$ cat src/rtl/tb_pkg.sv
// Shared constants for the Smith-Waterman traceback walker: matrix geometry,
// move codes, FSM state encodings and the row/column to flat-index helper.
package tb_pkg;

    localparam int unsigned N     = 4;
    localparam int unsigned DIM   = N + 1;
    localparam int unsigned IDX_W = $clog2(DIM * DIM);
    localparam int unsigned RC_W  = $clog2(DIM);
    localparam int unsigned CNT_W = 4;
    localparam int unsigned SW    = 32;

    localparam logic [1:0] MV_DIAG = 2'b00;
    localparam logic [1:0] MV_UP   = 2'b01;
    localparam logic [1:0] MV_LEFT = 2'b10;

    localparam int unsigned ST_W = 4;
    localparam logic [ST_W-1:0] S_IDLE   = 4'd0;
    localparam logic [ST_W-1:0] S_F_CUR  = 4'd1;
    localparam logic [ST_W-1:0] S_CHK    = 4'd2;
    localparam logic [ST_W-1:0] S_F_TOP  = 4'd3;
    localparam logic [ST_W-1:0] S_F_LEFT = 4'd4;
    localparam logic [ST_W-1:0] S_F_DIAG = 4'd5;
    localparam logic [ST_W-1:0] S_CAP    = 4'd6;
    localparam logic [ST_W-1:0] S_EMIT   = 4'd7;
    localparam logic [ST_W-1:0] S_FIN    = 4'd8;

    function automatic logic [IDX_W-1:0] rc_to_idx(input logic [RC_W-1:0] r,
                                                   input logic [RC_W-1:0] c);
        return IDX_W'(r) * IDX_W'(DIM) + IDX_W'(c);
    endfunction

endpackage

$ cat src/rtl/tb_dir_select.sv
// Traceback direction choice from the three neighbour scores (unsigned).
// Diagonal wins all ties, left wins a tie against top.
module tb_dir_select
    import tb_pkg::*;
(
    input  logic [SW-1:0] top,
    input  logic [SW-1:0] left,
    input  logic [SW-1:0] diag,
    output logic [1:0]    mv_code
);

    always_comb begin
        mv_code = MV_DIAG;
        if (diag < top) begin
            mv_code = (top > left) ? MV_UP : MV_LEFT;
        end else if (diag < left) begin
            mv_code = MV_LEFT;
        end
    end

endmodule

$ cat src/rtl/traceback_walker.sv
// Sequential Smith-Waterman traceback: walks from the max-score cell toward
// the origin through the score RAM, emitting one move per step on a valid/ready stream.
module traceback_walker
    import tb_pkg::*;
(
    input  logic             clk,
    input  logic             rst_n,
    input  logic             start,
    input  logic [RC_W-1:0]  start_row,
    input  logic [RC_W-1:0]  start_col,
    input  logic             abort,
    output logic             rd_en,
    output logic [IDX_W-1:0] rd_addr,
    input  logic [SW-1:0]    rd_data,
    output logic             mv_valid,
    input  logic             mv_ready,
    output logic [1:0]       mv_code,
    output logic [IDX_W-1:0] mv_index,
    output logic             busy,
    output logic             done,
    output logic [CNT_W-1:0] path_len
);

    logic [ST_W-1:0]  state, state_nxt;
    logic [RC_W-1:0]  row, row_nxt, col, col_nxt;
    logic [IDX_W-1:0] idx, idx_nxt;
    logic [CNT_W-1:0] step_cnt, step_cnt_nxt;
    logic [SW-1:0]    top_q, top_nxt, left_q, left_nxt;
    logic [1:0]       dir_code_c;

    logic             rd_en_nxt, mv_valid_nxt, busy_nxt, done_nxt;
    logic [IDX_W-1:0] rd_addr_nxt, mv_index_nxt;
    logic [1:0]       mv_code_nxt;
    logic [CNT_W-1:0] path_len_nxt;

    // Diagonal score arrives on rd_data during CAP; decision is latched into mv_code then.
    tb_dir_select u_dir (
        .top     (top_q),
        .left    (left_q),
        .diag    (rd_data),
        .mv_code (dir_code_c)
    );

    always_comb begin
        state_nxt    = state;
        row_nxt      = row;
        col_nxt      = col;
        idx_nxt      = idx;
        step_cnt_nxt = step_cnt;
        top_nxt      = top_q;
        left_nxt     = left_q;
        mv_code_nxt  = mv_code;
        mv_index_nxt = mv_index;
        path_len_nxt = path_len;
        rd_en_nxt    = 1'b0;
        rd_addr_nxt  = '0;

        case (state)
            S_IDLE: begin
                if (start && !abort) begin
                    row_nxt      = start_row;
                    col_nxt      = start_col;
                    idx_nxt      = rc_to_idx(start_row, start_col);
                    step_cnt_nxt = '0;
                    path_len_nxt = '0;
                    state_nxt    = S_F_CUR;
                end
            end
            S_F_CUR:  state_nxt = S_CHK;
            S_CHK: begin
                if (row == '0 || col == '0 || rd_data == '0) begin
                    state_nxt = S_FIN;
                end else begin
                    state_nxt = S_F_TOP;
                end
            end
            S_F_TOP:  state_nxt = S_F_LEFT;
            S_F_LEFT: begin
                top_nxt   = rd_data;
                state_nxt = S_F_DIAG;
            end
            S_F_DIAG: begin
                left_nxt  = rd_data;
                state_nxt = S_CAP;
            end
            S_CAP: begin
                mv_code_nxt  = dir_code_c;
                mv_index_nxt = idx;
                state_nxt    = S_EMIT;
            end
            S_EMIT: begin
                if (mv_ready && !abort) begin
                    case (mv_code)
                        MV_UP: begin
                            idx_nxt = idx - IDX_W'(DIM);
                            row_nxt = row - RC_W'(1);
                        end
                        MV_LEFT: begin
                            idx_nxt = idx - IDX_W'(1);
                            col_nxt = col - RC_W'(1);
                        end
                        default: begin
                            idx_nxt = idx - IDX_W'(DIM + 1);
                            row_nxt = row - RC_W'(1);
                            col_nxt = col - RC_W'(1);
                        end
                    endcase
                    step_cnt_nxt = step_cnt + CNT_W'(1);
                    state_nxt    = S_F_CUR;
                end
            end
            S_FIN:    state_nxt = S_IDLE;
            default:  state_nxt = S_IDLE;
        endcase

        if (abort && state != S_IDLE) begin
            state_nxt = S_IDLE;
        end

        // Outputs are registered images of the state being entered.
        case (state_nxt)
            S_F_CUR: begin
                rd_en_nxt   = 1'b1;
                rd_addr_nxt = idx_nxt;
            end
            S_F_TOP: begin
                rd_en_nxt   = 1'b1;
                rd_addr_nxt = idx_nxt - IDX_W'(DIM);
            end
            S_F_LEFT: begin
                rd_en_nxt   = 1'b1;
                rd_addr_nxt = idx_nxt - IDX_W'(1);
            end
            S_F_DIAG: begin
                rd_en_nxt   = 1'b1;
                rd_addr_nxt = idx_nxt - IDX_W'(DIM + 1);
            end
            default: begin
                rd_en_nxt   = 1'b0;
                rd_addr_nxt = '0;
            end
        endcase

        mv_valid_nxt = (state_nxt == S_EMIT);
        done_nxt     = (state_nxt == S_FIN);
        busy_nxt     = (state_nxt != S_IDLE) && (state_nxt != S_FIN);
        if (done_nxt) begin
            path_len_nxt = step_cnt_nxt;
        end
    end

    always_ff @(posedge clk or negedge rst_n) begin
        if (!rst_n) begin
            state    <= S_IDLE;
            row      <= '0;
            col      <= '0;
            idx      <= '0;
            step_cnt <= '0;
            top_q    <= '0;
            left_q   <= '0;
            rd_en    <= 1'b0;
            rd_addr  <= '0;
            mv_valid <= 1'b0;
            mv_code  <= '0;
            mv_index <= '0;
            busy     <= 1'b0;
            done     <= 1'b0;
            path_len <= '0;
        end else begin
            state    <= state_nxt;
            row      <= row_nxt;
            col      <= col_nxt;
            idx      <= idx_nxt;
            step_cnt <= step_cnt_nxt;
            top_q    <= top_nxt;
            left_q   <= left_nxt;
            rd_en    <= rd_en_nxt;
            rd_addr  <= rd_addr_nxt;
            mv_valid <= mv_valid_nxt;
            mv_code  <= mv_code_nxt;
            mv_index <= mv_index_nxt;
            busy     <= busy_nxt;
            done     <= done_nxt;
            path_len <= path_len_nxt;
        end
    end

endmodule

$ cat config.mk
export PLATFORM = asap7
export DESIGN_NAME = traceback_walker
export DESIGN_NICKNAME = d
export VERILOG_FILES = /design/src/rtl/tb_pkg.sv /design/src/rtl/tb_dir_select.sv /design/src/rtl/traceback_walker.sv
export SDC_FILE = /design/constraint.sdc
export NUM_CORES = 1
export LEC_CHECK = 0
export BUFFER_PORTS_ARGS = -buffer_cell BUFx4_ASAP7_75t_R
export CORE_MARGIN = 2.5
export CORE_UTILIZATION = 35
export CORNER = WC
export DETAILED_ROUTE_END_ITERATION = 8
export SYNTH_ARGS = -nofsm -noshare
export SYNTH_HDL_FRONTEND = slang
export SYNTH_SLANG_ARGS = --single-unit
$ cat constraint.sdc
# times in ps, capacitances in fF
create_clock -name clk -period 1087 [get_ports clk]
set_input_delay 217.4 -clock clk [delete_from_list [all_inputs] [get_ports clk]]
set_output_delay 217.4 -clock clk [all_outputs]
set_load 1 [all_outputs]
## After elaboration in Yosys (flattened, before gate mapping)

Cells that the tools add are included.

| storage, ports and cells | value |
|---|---|
| bits in registers | 103 |
| latch bits | 0 |
| bits in writable memories | 0 |
| ROM bits | 0 |
| input bits | 43 |
| output and inout port bits | 20 |
| word-level logic and storage cells | 97 |
| memories | 0 |

| operators by class | value |
|---|---|
| add/sub/neg operators | 10 |
| $mul | 1 |
| div/mod/pow operators | 0 |
| magnitude comparators | 3 |
| equal/unequal tests | 20 |
| shift-type cells | 0 |
| muxes and demuxes | 28 |
| bitwise operators | 0 |
| reduce and logical (&&, ||, !) cells | 20 |

Operators by type and width:

| operator | number |
|---|---|
| $lt A32 B32 Y1 | 2 |
| $mux W4 | 9 |
| $gt A32 B32 Y1 | 1 |
| $logic_not A32 Y1 | 1 |
| $pmux W4 S8 | 1 |
| $eq A4 B3 Y1 const B | 7 |
| $pmux W5 S2 | 2 |
| $pmux W5 S4 | 1 |
| $sub A5 B3 Y5 const B | 4 |
| $mux W3 | 6 |
| $eq A4 B2 Y1 const B | 3 |
| $pmux W3 S2 | 2 |
| $mux W5 | 2 |
| $sub A5 B1 Y5 const B | 2 |
| $eq A4 B1 Y1 const B | 2 |
| $ne A2 B2 Y1 const B | 4 |
| $pmux W4 S2 | 1 |
| $reduce_and A4 Y1 | 2 |
| $reduce_bool A4 Y1 | 2 |
| $logic_not A3 Y1 | 2 |
| $mux W2 | 3 |
| $reduce_bool A2 Y1 | 3 |
| $sub A3 B1 Y3 const B | 2 |
| $add A5 B3 Y5 | 1 |
| other kinds (13) | 17 |

## Logic depth before layout (Yosys ltp)

Gate-level depths: netlist of the first run.

| depth | value |
|---|---|
| depth in word-level cells | 9 |
| depth in mapped cells | 13 |
| gate-level depth less buffers | 11 |

## Cells and area by module

From an unflattened synthesis of the first run, not the netlist that was laid out.

| second synthesis, totals | value |
|---|---|
| cells, all modules | 869 |
| area total of the unflattened synthesis | 110.064 sq um |

By module, submodules not included:

| module | instances | cells an instance | area an instance (sq um) | sequential area each (sq um) |
|---|---|---|---|---|
| traceback_walker | 1 | 559 | 77.026 | 38.666 |
| tb_dir_select | 1 | 310 | 33.038 | 0.000 |

## Worst setup path after synthesis of the first run

No wires, ideal clock.

| path | value |
|---|---|
| path kind | input -> register |
| from | input start_row[1] |
| to | register rd_addr[4] |
| library setup time | 35.8 ps |
| arrival | 710.6 ps |
| data required time | 1051.2 ps |
| setup slack | 340.6 ps |
| stages | 12 |
| buffers on the path | 2 |
| path through | BUFx3 > XNOR2x2 > XNOR2x2 > AO32x1 > AO21x1 > BUFx2 > OR3x1 > FAx1 > INVx1 > OR2x2 > XNOR2x2 > AO221x1 |

| on the way | value |
|---|---|
| word-level cells in the longest chain between the ends | 6 |
| elaborated cells between the ends (all ways) | 8 |
| classes of those cells | add/sub (4); mul (1); mux (3) |

Ends and longest elaborated chain:

| element | RTL line | source |
|---|---|---|
| start, declared | traceback_walker.sv:9 | `input logic [RC_W-1:0] start_row,` |
| $mul A3 B3 Y5 * | tb_pkg.sv:29 | `return IDX_W'(r) * IDX_W'(DIM) + IDX_W'(c);` |
| $add A5 B3 Y5 * | tb_pkg.sv:29 |  |
| $mux W5 * | traceback_walker.sv:60 | `if (start && !abort) begin` |
| $pmux W5 S2 * | traceback_walker.sv:58 | `case (state)` |
| named net idx_nxt[1] | traceback_walker.sv:26 | `logic [IDX_W-1:0] idx, idx_nxt;` |
| $sub A5 B3 Y5, or another cell as far along | traceback_walker.sv:136 | `rd_addr_nxt = idx_nxt - IDX_W'(DIM + 1);` |
| $pmux W5 S4 * | traceback_walker.sv:121 | `case (state_nxt)` |
| named net rd_addr_nxt[4] | traceback_walker.sv:32 | `logic [IDX_W-1:0] rd_addr_nxt, mv_index_nxt;` |
| end signal, assigned | traceback_walker.sv:178 | `rd_addr <= rd_addr_nxt;` |
| end, declared | traceback_walker.sv:13 | `output logic [IDX_W-1:0] rd_addr,` |

Mark *: on every way through the listed nets, which the timed path passes. The rest lies on a longest branch.
A chain may end at the register's enable or synchronous reset.

## Worst setup path in the final report of the first run

| path | value |
|---|---|
| from | input abort |
| to | register rd_addr[4] |

| on the way | value |
|---|---|
| word-level cells in the longest chain between the ends | 7 |
| elaborated cells between the ends (all ways) | 19 |
| classes of those cells | add/sub (3); eq/ne (4); mux (8); reduce/logical (4) |

Ends and longest elaborated chain:

| element | RTL line | source |
|---|---|---|
| start, declared | traceback_walker.sv:11 | `input logic abort,` |
| branches (longest 6 deep; another with $sub A5 B3 Y5) | n/a |  |
| $pmux W5 S4 * | traceback_walker.sv:121 |  |
| named net rd_addr_nxt[4] | traceback_walker.sv:32 |  |

Mark *: on every way through the listed nets, which the timed path passes.

==> flow_summary.toml, run 1 <==
[timing]
drv_slew = 0
hold_viol_final = 0
slew_headroom = 0.225
skew_ps = 9.23
fmax_mhz = 1330
rsz0062_at_grt = "no"
final.setup.tns_ps = 0
setup_viol = 0
period_share = 0.691
layout_min_cycle_time_ps = 752
worst_pin_slew_ps = 248

[run_status]
outcome = "finished, final reports clean"

[clock_network]
htreeDepth = 3
tritoncts = "built"
numCtsBuffers = 9
cts_root_buffer = "BUFx4"
clock_latency_ps = 102
post_cts_resize_count = 0
hold_buffers = 0
cts.path.max_buffers = 2
cts_sinks = 102
path_clk_slew_ps = 44
cts_setup_buffers = 0

[worst_setup_path]
rr_worst_depth = 11
cp.required_ps = 1158
reg2reg_slack_ps = 342
r2r-end = "rd_addr[4]"
worstSetupPathType = "in -> reg"
endpoint_kind = "flop"
worstPathArrival_ps = 822
worst-path-max-fanout = 21
startpoint_type = "input pin"
r2r-start = "state[0]"
worstSetupEndpoint = "rd_addr[4]"
startpoint = "abort"

[floorplanning]
core_um2 = 304
rows = 64
boundaryPins = 63
die_area_um2 = 514
initial_core_util = 0.359
die_h_um = 22.7
die_x_um = 22.7

[route]
ant_nets = 0
drt-pass1-iter-count = 4
drt_iter0_markers = 159
via_per_inst = 7.15
wire_per_inst_um = 2.19
vias = 7610
drc = 0
finalWirelength_mm = 2.33

[global_route]
grt_pass1_wl_mm = 3.61
overflow = 0
grt_pass1_vias = 6811
grt_max_degree = 65
grt_usage = 0.0542

[synthesis]
ys_warn_count = 1
synth_area_per_cell_um2 = 0.136
yosysTopAreaCellShare = 0.354
syn_inst = 804
ys_ff_latch = 102
synth_area_leaders = "DFFASRHQNx1 35%, AO21x1 5.2%, OA21x2 4.9%, NAND2x1 4.8%, XNOR2x2 4.7%"
synth_area_leader_cell = "DFFASRHQNx1"
synthTopCellsByCount = "102 x DFFASRHQNx1, 91 x INVx1, 65 x AO21x1"
ys.flop_type = "DFFASRHQNx1"
yosys.cell_count.top_type = "DFFASRHQNx1"
ys_types = 49
synth_area_um2 = 109
async_flop_share = 1.00
ys_seq_area_frac = 0.354

[layout]
drive_gt1_frac = 0.322
multi_input_area_um2 = 62.0
nets = 976
syn_to_final_growth_pct = 10.8
seqCellArea_um2 = 38.7
fillCellCount = 1511
final_area_um2 = 121
antennaDiodeCount = 0

[pwr]
power.density_nw_per_um2 = 4170
leakage_uw = 1.14
irDropWorstVdd_uv = 898

[place]
dp_hpwl_mm = 1.74
place_area_um2 = 119
portBuffers = 62
gp_congestion = 0.542

[job]
drv_cap = 0

[hold_path]
hold_path_class = "reg -> reg"
-- metal layers --
layer	vias to the layer above	routed length (um)	global-route usage
M1	2935	-	-
M2	4374	988	0.127
M3	267	1120	0.107
M4	34	162	0.0175
M5	0	57	0.0124
M6	0	0	0
M7	-	0	0
-- worst min path at each step --
| stage | start | end | slack, ps | depth (start not counted) |
|---|---|---|---|---|
| floorplan | col[2] | col[2] | 87 | 1 |
| global placement | col[2] | col[2] | 92 | 1 |
| detailed placement | col[2] | col[2] | 91 | 1 |
| CTS | col[2] | col[2] | 92 | 1 |
| global route | col[2] | col[2] | 96 | 1 |
| finish | col[2] | col[2] | 90 | 1 |
-- layout by cell type (no fill, tap or decap), types with 14 or more instances in the layout --
cell and instances:
DFFASRHQNx1 102, TIEHIx1 102, INVx1 91, BUFx4 71
AO21x1 65, NAND2x1 60, OA21x2 53, NOR2x1 42
AND2x2 40, XNOR2x2 32, OR3x1 28, OA211x2 24
AO22x1 20, XOR2x2 19, AND3x1 18, AOI22x1 14
OR4x1 14
-- layout make-up --
class / instances / share of cell area
clock buffers: 12 / 0.0105
repair buffers: 65 / 0.0545
clock inverters: 4 / 0.00301
tie cells: 102 / 0.0368
inverters: 92 / 0.0333
flip-flops and latches: 102 / 0.319
multi-input cells: 559 / 0.512
well taps: 128 / 0.0308
-- per-stage QoR --
step           instances  utilization  worst slack (ps)  total power, uW  hold WS (ps)
2_1_floorplan        905            -               341              428          86.7
3_3_place_gp        1048        0.393               245              459          92.2
3_5_place_dp        1048        0.393               238              460          91.3
4_1_cts             1064        0.398               348              508          91.7
5_1_grt             1064        0.398               314              527          96.2
6_report            1064        0.398               335              505          89.6
-- state kept, by name, summed over array words and instances, names as in the netlist --
register	flops
left_q	32
mv_index	5
rd_en	1
idx	5
done	1
rd_addr	5
path_len	4
busy	1
row	3
mv_code	2
col	3
step_cnt	4
top_q	32
state	3
mv_valid	1
-- cell families after synthesis --
logic type / count (synthesis) / synth area share
AO/OA/AOI/OAI: 246 / 0.261
buffers and inverters: 142 / 0.0785
XOR/XNOR: 57 / 0.0845
flip-flops: 102 / 0.354
AND/OR/NAND/NOR: 242 / 0.204
adder cells (fa/ha/maj): 14 / 0.0181
other: 1 / 0.000400
-- critical path: stages --
cell and delay [ps]:
BUFx4 36, INVx1 37, AND4x2 116, OR2x2 65, OAI21x1 18, AO21x1 62, OR3x1 62, FAx1 57
INVx1 25, OR2x2 39, XNOR2x2 42, AO221x1 39
-- where the power goes --
part           total [uW]  switching [uW]  internal (uW)
Clock                47.8            30.0           17.8
Combinational         269             111            157
Sequential            188            55.6            132
Total                 505             197            307
No activity file was read; power rests on OpenSTA's default activity.
==> run 2: changes to the inputs <==
Settings changed: ABC_AREA set to 1.
Clock period 1087 ps to 730 ps, I/O delays scaled along.
==> run 2 against run 1 <==
  * Setup slack lost 220 ps
  * Utilization is 0.49 points higher
  * Global-route usage fell by 0.097 points
  * First-iteration DRC count is 20% lower
  * Sequential power is 41% higher
  * Clock skew decreased by 2.0 ps
  * Die area grew 2.4%
  * Design area is 4.4% higher
  * Non-clock buffer count increased by 3
  * Total power is 68% higher
  * Worst hold slack worse by 27 ps
  * Critical path type is now reg -> reg
==> flow_summary.toml, run 2 <==
[clock_network]
cts.path.max_buffers = 2
post_cts_resize_count = 0
cts_setup_buffers = 0
clock_latency_ps = 101
path_clk_slew_ps = 45
cts_sinks = 102
numCtsBuffers = 9
htreeDepth = 3
hold_buffers = 0
tritoncts = "built"
cts_root_buffer = "BUFx4"

[route]
route.m4.wl_um = 167
drc = 0
wire_per_inst_um = 1.97
finalWirelength_mm = 2.31
wl_m3_mm = 1.08
drt_iter0_markers = 127
dr.max_layer_used = "M5"
via_per_inst = 6.66
drt-pass1-iter-count = 3
m2_length_um = 938
ant_nets = 0
vias = 7809

[global_route]
grt_usage = 0.0533
overflow = 0
grt_pass1_vias = 6978
grt_max_degree = 47
grt_pass1_wl_mm = 3.64

[timing]
rsz0062_at_grt = "no"
period_share = 0.844
slew_headroom = 0.326
layout_min_cycle_time_ps = 616
hold_viol_final = 0
setup_ws_ps = 114
skew_ps = 7.20
fmax_mhz = 1620
whs_ps = 62.8
worst_pin_slew_ps = 216
setup_viol = 0
final.setup.tns_ps = 0
drv_slew = 0

[synthesis]
synth_area_um2 = 113
synth_area_leaders = "DFFASRHQNx1 34%, NOR2x1 9.4%, AO21x1 8.2%, INVx1 5.5%, NAND2x1 4.7%"
synth_area_leader_cell = "DFFASRHQNx1"
async_flop_share = 1.00
yosys.cell_count.top_type = "INVx1"
ys.flop_type = "DFFASRHQNx1"
synth_area_per_cell_um2 = 0.125
ys_seq_area_frac = 0.343
synthTopCellsByCount = "141 x INVx1, 121 x NOR2x1, 105 x AO21x1"
ys_types = 41
yosysTopAreaCellShare = 0.343
syn_inst = 902
ys_warn_count = 1
ys_ff_latch = 102

[worst_setup_path]
worst-path-max-fanout = 13
worstSetupPathType = "reg -> reg"
slowest_stage = "DFFASRHQNx1"
reg2reg_slack_ps = 114
startpoint_type = "flop"
worstPathArrival_ps = 697
endpoint_kind = "flop"
path_buf_inv = 1
r2r-end = "rd_addr[4]"
crit_chain = "NOR2x1, AND2x4, INVx1, AND2x2, AO32x1, NOR2x1, NAND2x1, FAx1, NAND2x1, XOR2x2, NAND2x1, NAND2x2"
crit_top_cell = "NAND2x1"
r2r-start = "state[0]"
cp.required_ps = 811
worst_path_largest_cell_delay_ps = 124
rr_worst_depth = 12
crit_family = "simple AND/OR/NAND/NOR gates"

[place]
portBuffers = 62
place_ws_ps = 58.2
place_area_um2 = 124
dp_hpwl_mm = 1.81
gp_congestion = 0.545

[layout]
drive_gt1_frac = 0.233
syn_to_final_growth_pct = 12.3
final_cell_mix = "141 x INVx1, 121 x NOR2x1, 105 x AO21x1"
antennaDiodeCount = 0
nets = 1083
final_area_um2 = 126
layout_commonest_cell = "INVx1"
reg.largest.list = "left_q x32, top_q x32"

[floorplanning]
boundaryPins = 63
die_area_um2 = 526
rows = 65
core_um2 = 314
die_h_um = 22.9
die_x_um = 22.9
initial_core_util = 0.359

[run_status]
outcome = "finished, final reports clean"

[pwr]
power.density_nw_per_um2 = 6700
leakage_uw = 1.18
power_uw = 848
irDropWorstVdd_uv = 1730

[hold_path]
hold_path_class = "in -> async"

[job]
drv_cap = 0
## run 2: kinds of logic after synthesis
logic type | synth area share
buffers and inverters | 0.0896
XOR/XNOR | 0.0514
adder cells (fa/ha/maj) | 0.0269
AO/OA/AOI/OAI | 0.238
AND/OR/NAND/NOR | 0.250
flip-flops | 0.343
other | 0.000388
## run 2: metal layers
layer	global-route usage	vias up
M1	-	3080
M2	0.121	4410
M3	0.0997	260
M4	0.0172	59
M5	0.0225	0
M6	0	0
M7	0	-
## run 2: cell type report
| type | count | area, um2 |
|---|---|---|
| inverter | 151 | 6.85 |
| clock buffer | 13 | 1.71 |
| sequential | 102 | 38.7 |
| timing repair buffer | 68 | 6.88 |
| clock inverter | 3 | 0.262 |
| fill | 1603 | 187 |
| tap | 130 | 3.79 |
| multi-input combinational | 604 | 63.8 |
| tie | 102 | 4.46 |
## run 2: power by group
group | internal, uW | total [uW] | switching, uW | leakage (uW)
registers | 190 | 266 | 76.1 | 0.221
logic | 254 | 500 | 246 | 0.925
clock network | 36.2 | 81.0 | 44.7 | 0.0351
total | 480 | 848 | 367 | 1.18
## run 2: worst max path at each step
stage	start	endpoint	cells past startpoint
2_1_floorplan	abort	rd_addr[4]	15
3_3_place_gp	rd_data[3]	rd_addr[4]	14
3_5_place_dp	rd_data[3]	rd_addr[4]	14
4_1_cts	state[0]	rd_addr[4]	12
5_1_grt	state[0]	rd_addr[4]	12
6_report	state[0]	rd_addr[4]	12
## run 2: stage by stage
stage          cells  utilization
6_report        1173        0.403
3_3_place_gp    1157        0.397
2_1_floorplan   1003            -
3_5_place_dp    1157        0.397
5_1_grt         1173        0.403
4_1_cts         1173        0.403
==> run 3: changes to the inputs <==
Settings changed: ABC_AREA 1 to 0.
Clock period 730 ps to 625 ps, I/O delays scaled along.
==> run 3 against run 2 <==
  * Highest routed layer unchanged
  * Register-to-register slack worse by 79 ps
  * Via count up 2.0%
  * Utilization up 1.3 points
  * Die area down 2.3%
  * Largest cell class unchanged
  * Clock-buffer cell count down 3
  * Total power up 6.6%
==> flow_summary.toml, run 3 (same netlist as run 1, synthesis figures left out) <==
[layout]
seqCellArea_um2 = 38.7
antennaDiodeCount = 0
reg.largest.list = "left_q x32, top_q x32"
final_cell_mix = "102 x DFFASRHQNx1, 102 x TIEHIx1, 91 x INVx1"
nets = 1048
drive_gt1_frac = 0.370
multi_input_area_um2 = 62.0
final_area_um2 = 126
fillCellCount = 1565
syn_to_final_growth_pct = 15.7

[clock_network]
clock_latency_ps = 102
tritoncts = "built"
cts_sinks = 102
htreeDepth = 3
numCtsBuffers = 9
hold_buffers = 0
cts.path.max_buffers = 2
post_cts_resize_count = 0
cts_setup_buffers = 0
cts_root_buffer = "BUFx4"
path_clk_slew_ps = 47

[worst_setup_path]
cp.required_ps = 699
startpoint_type = "flop"
crit_top_cell = "OR2x2"
worstSetupPathType = "reg -> reg"
slowest_stage = "DFFASRHQNx1"
reg2reg_slack_ps = 35
endpoint_kind = "flop"
worst-path-max-fanout = 5
worst_path_largest_cell_delay_ps = 101
crit_chain = "BUFx2, NOR2x1, AND3x2, OR2x2, OAI21x1, AO21x1, OR3x1, FAx1, INVx1, OR2x2, XNOR2x2, AO221x1"
worstPathArrival_ps = 664

[timing]
fmax_mhz = 1700
rsz0062_at_grt = "no"
layout_min_cycle_time_ps = 590
drv_slew = 0
worst_pin_slew_ps = 210
setup_viol = 0
whs_ps = 39.3
hold_viol_final = 0
slew_headroom = 0.343
period_share = 0.944
skew_ps = 10.1

[global_route]
grt_max_degree = 47
overflow = 0
grt_pass1_vias = 7104
grt_usage = 0.0565
grt_pass1_wl_mm = 3.74

[place]
place_area_um2 = 125
portBuffers = 62
dp_hpwl_mm = 1.91
gp_congestion = 0.558

[floorplanning]
die_x_um = 22.7
boundaryPins = 63
die_h_um = 22.7
initial_core_util = 0.359
rows = 64
die_area_um2 = 514
core_um2 = 304

[job]
drv_cap = 0

[pwr]
leakage_uw = 1.22
irDropWorstVdd_uv = 1570
power.density_nw_per_um2 = 7140

[route]
drt-pass1-iter-count = 4
ant_nets = 0
drt_iter0_markers = 198
via_per_inst = 7.01
wire_per_inst_um = 2.13
vias = 7968
finalWirelength_mm = 2.42
drc = 0

[run_status]
outcome = "finished, final reports clean"

[hold_path]
hold_path_class = "in -> async"
==> run 3: cell count changes in the layout (fill, tap and decap cells not counted), sizes merged, moves of 9 or more <==
cell   delta
OA211    +16
AO221    +12
AO21     -39
INV      -56
OAI21    -19
OA21     +32
NAND2     -9
XNOR2    +26
AOI21    -18
NOR2     -82
OAI22     -9
BUF      +66
OR3      +21
==> run 3: worst max-delay path, delay by kind of cell (launching register included) <==
family	cells	cell delay, ps
AND/OR/NAND/NOR	5	218
flip-flops	1	101
AO/OA/AOI/OAI	3	90
buffers and inverters	2	68
adder cells (fa/ha/maj)	1	45
XOR/XNOR	1	42
==> run 3: where the power goes <==
part	internal, uW	total (uW)	switching, uW	leakage (uW)
Combinational	292	510	217	0.959
Clock	30.0	84.5	54.4	0.0279
Sequential	229	309	79.2	0.234
Total	551	903	351	1.22
==> run 3: routing by layer <==
metal,wire length [um],global-route usage
M4,183,0.0180
M2,981,0.128
M5,54,0.0113
M7,0,0
M6,0,0
M3,1200,0.115
==> run 3: worst paths after layout <==
kind / start / to / cells after the start
max: state[0] / rd_addr[4] / 12
min: rst_n / rd_addr[0] / 1
max reg2reg: state[0] / rd_addr[4] / 12
min reg2reg: row[2] / row[2] / 1
max in group asynchronous: rst_n / left_q[6] / 2
min in group clk: rd_data[25] / left_q[25] / 2
==> run 3: through the flow <==
| step | setup WS (ps) | total power (uW) | utilization | cells | setup TNS [ps] |
|---|---|---|---|---|---|
| floorplan | -16.8 | 745 | - | 905 | -16.8 |
| global placement | -17.3 | 822 | 0.410 | 1120 | -17.3 |
| detailed placement | -23.3 | 825 | 0.410 | 1120 | -23.3 |
| CTS | 33.7 | 909 | 0.416 | 1136 | 0 |
| global route | 7.80 | 944 | 0.416 | 1136 | 0 |
| finish | 35.1 | 903 | 0.416 | 1136 | 0 |
==> run 3: cell type report <==
| cell class | instances | share of cell area |
|---|---|---|
| tie | 102 | 0.0353 |
| clock buffer | 10 | 0.00888 |
| clock inverter | 6 | 0.00427 |
| multi-input combinational | 559 | 0.490 |
| sequential | 102 | 0.306 |
| timing repair buffer | 137 | 0.0942 |
| tap | 128 | 0.0295 |
| inverter | 92 | 0.0319 |
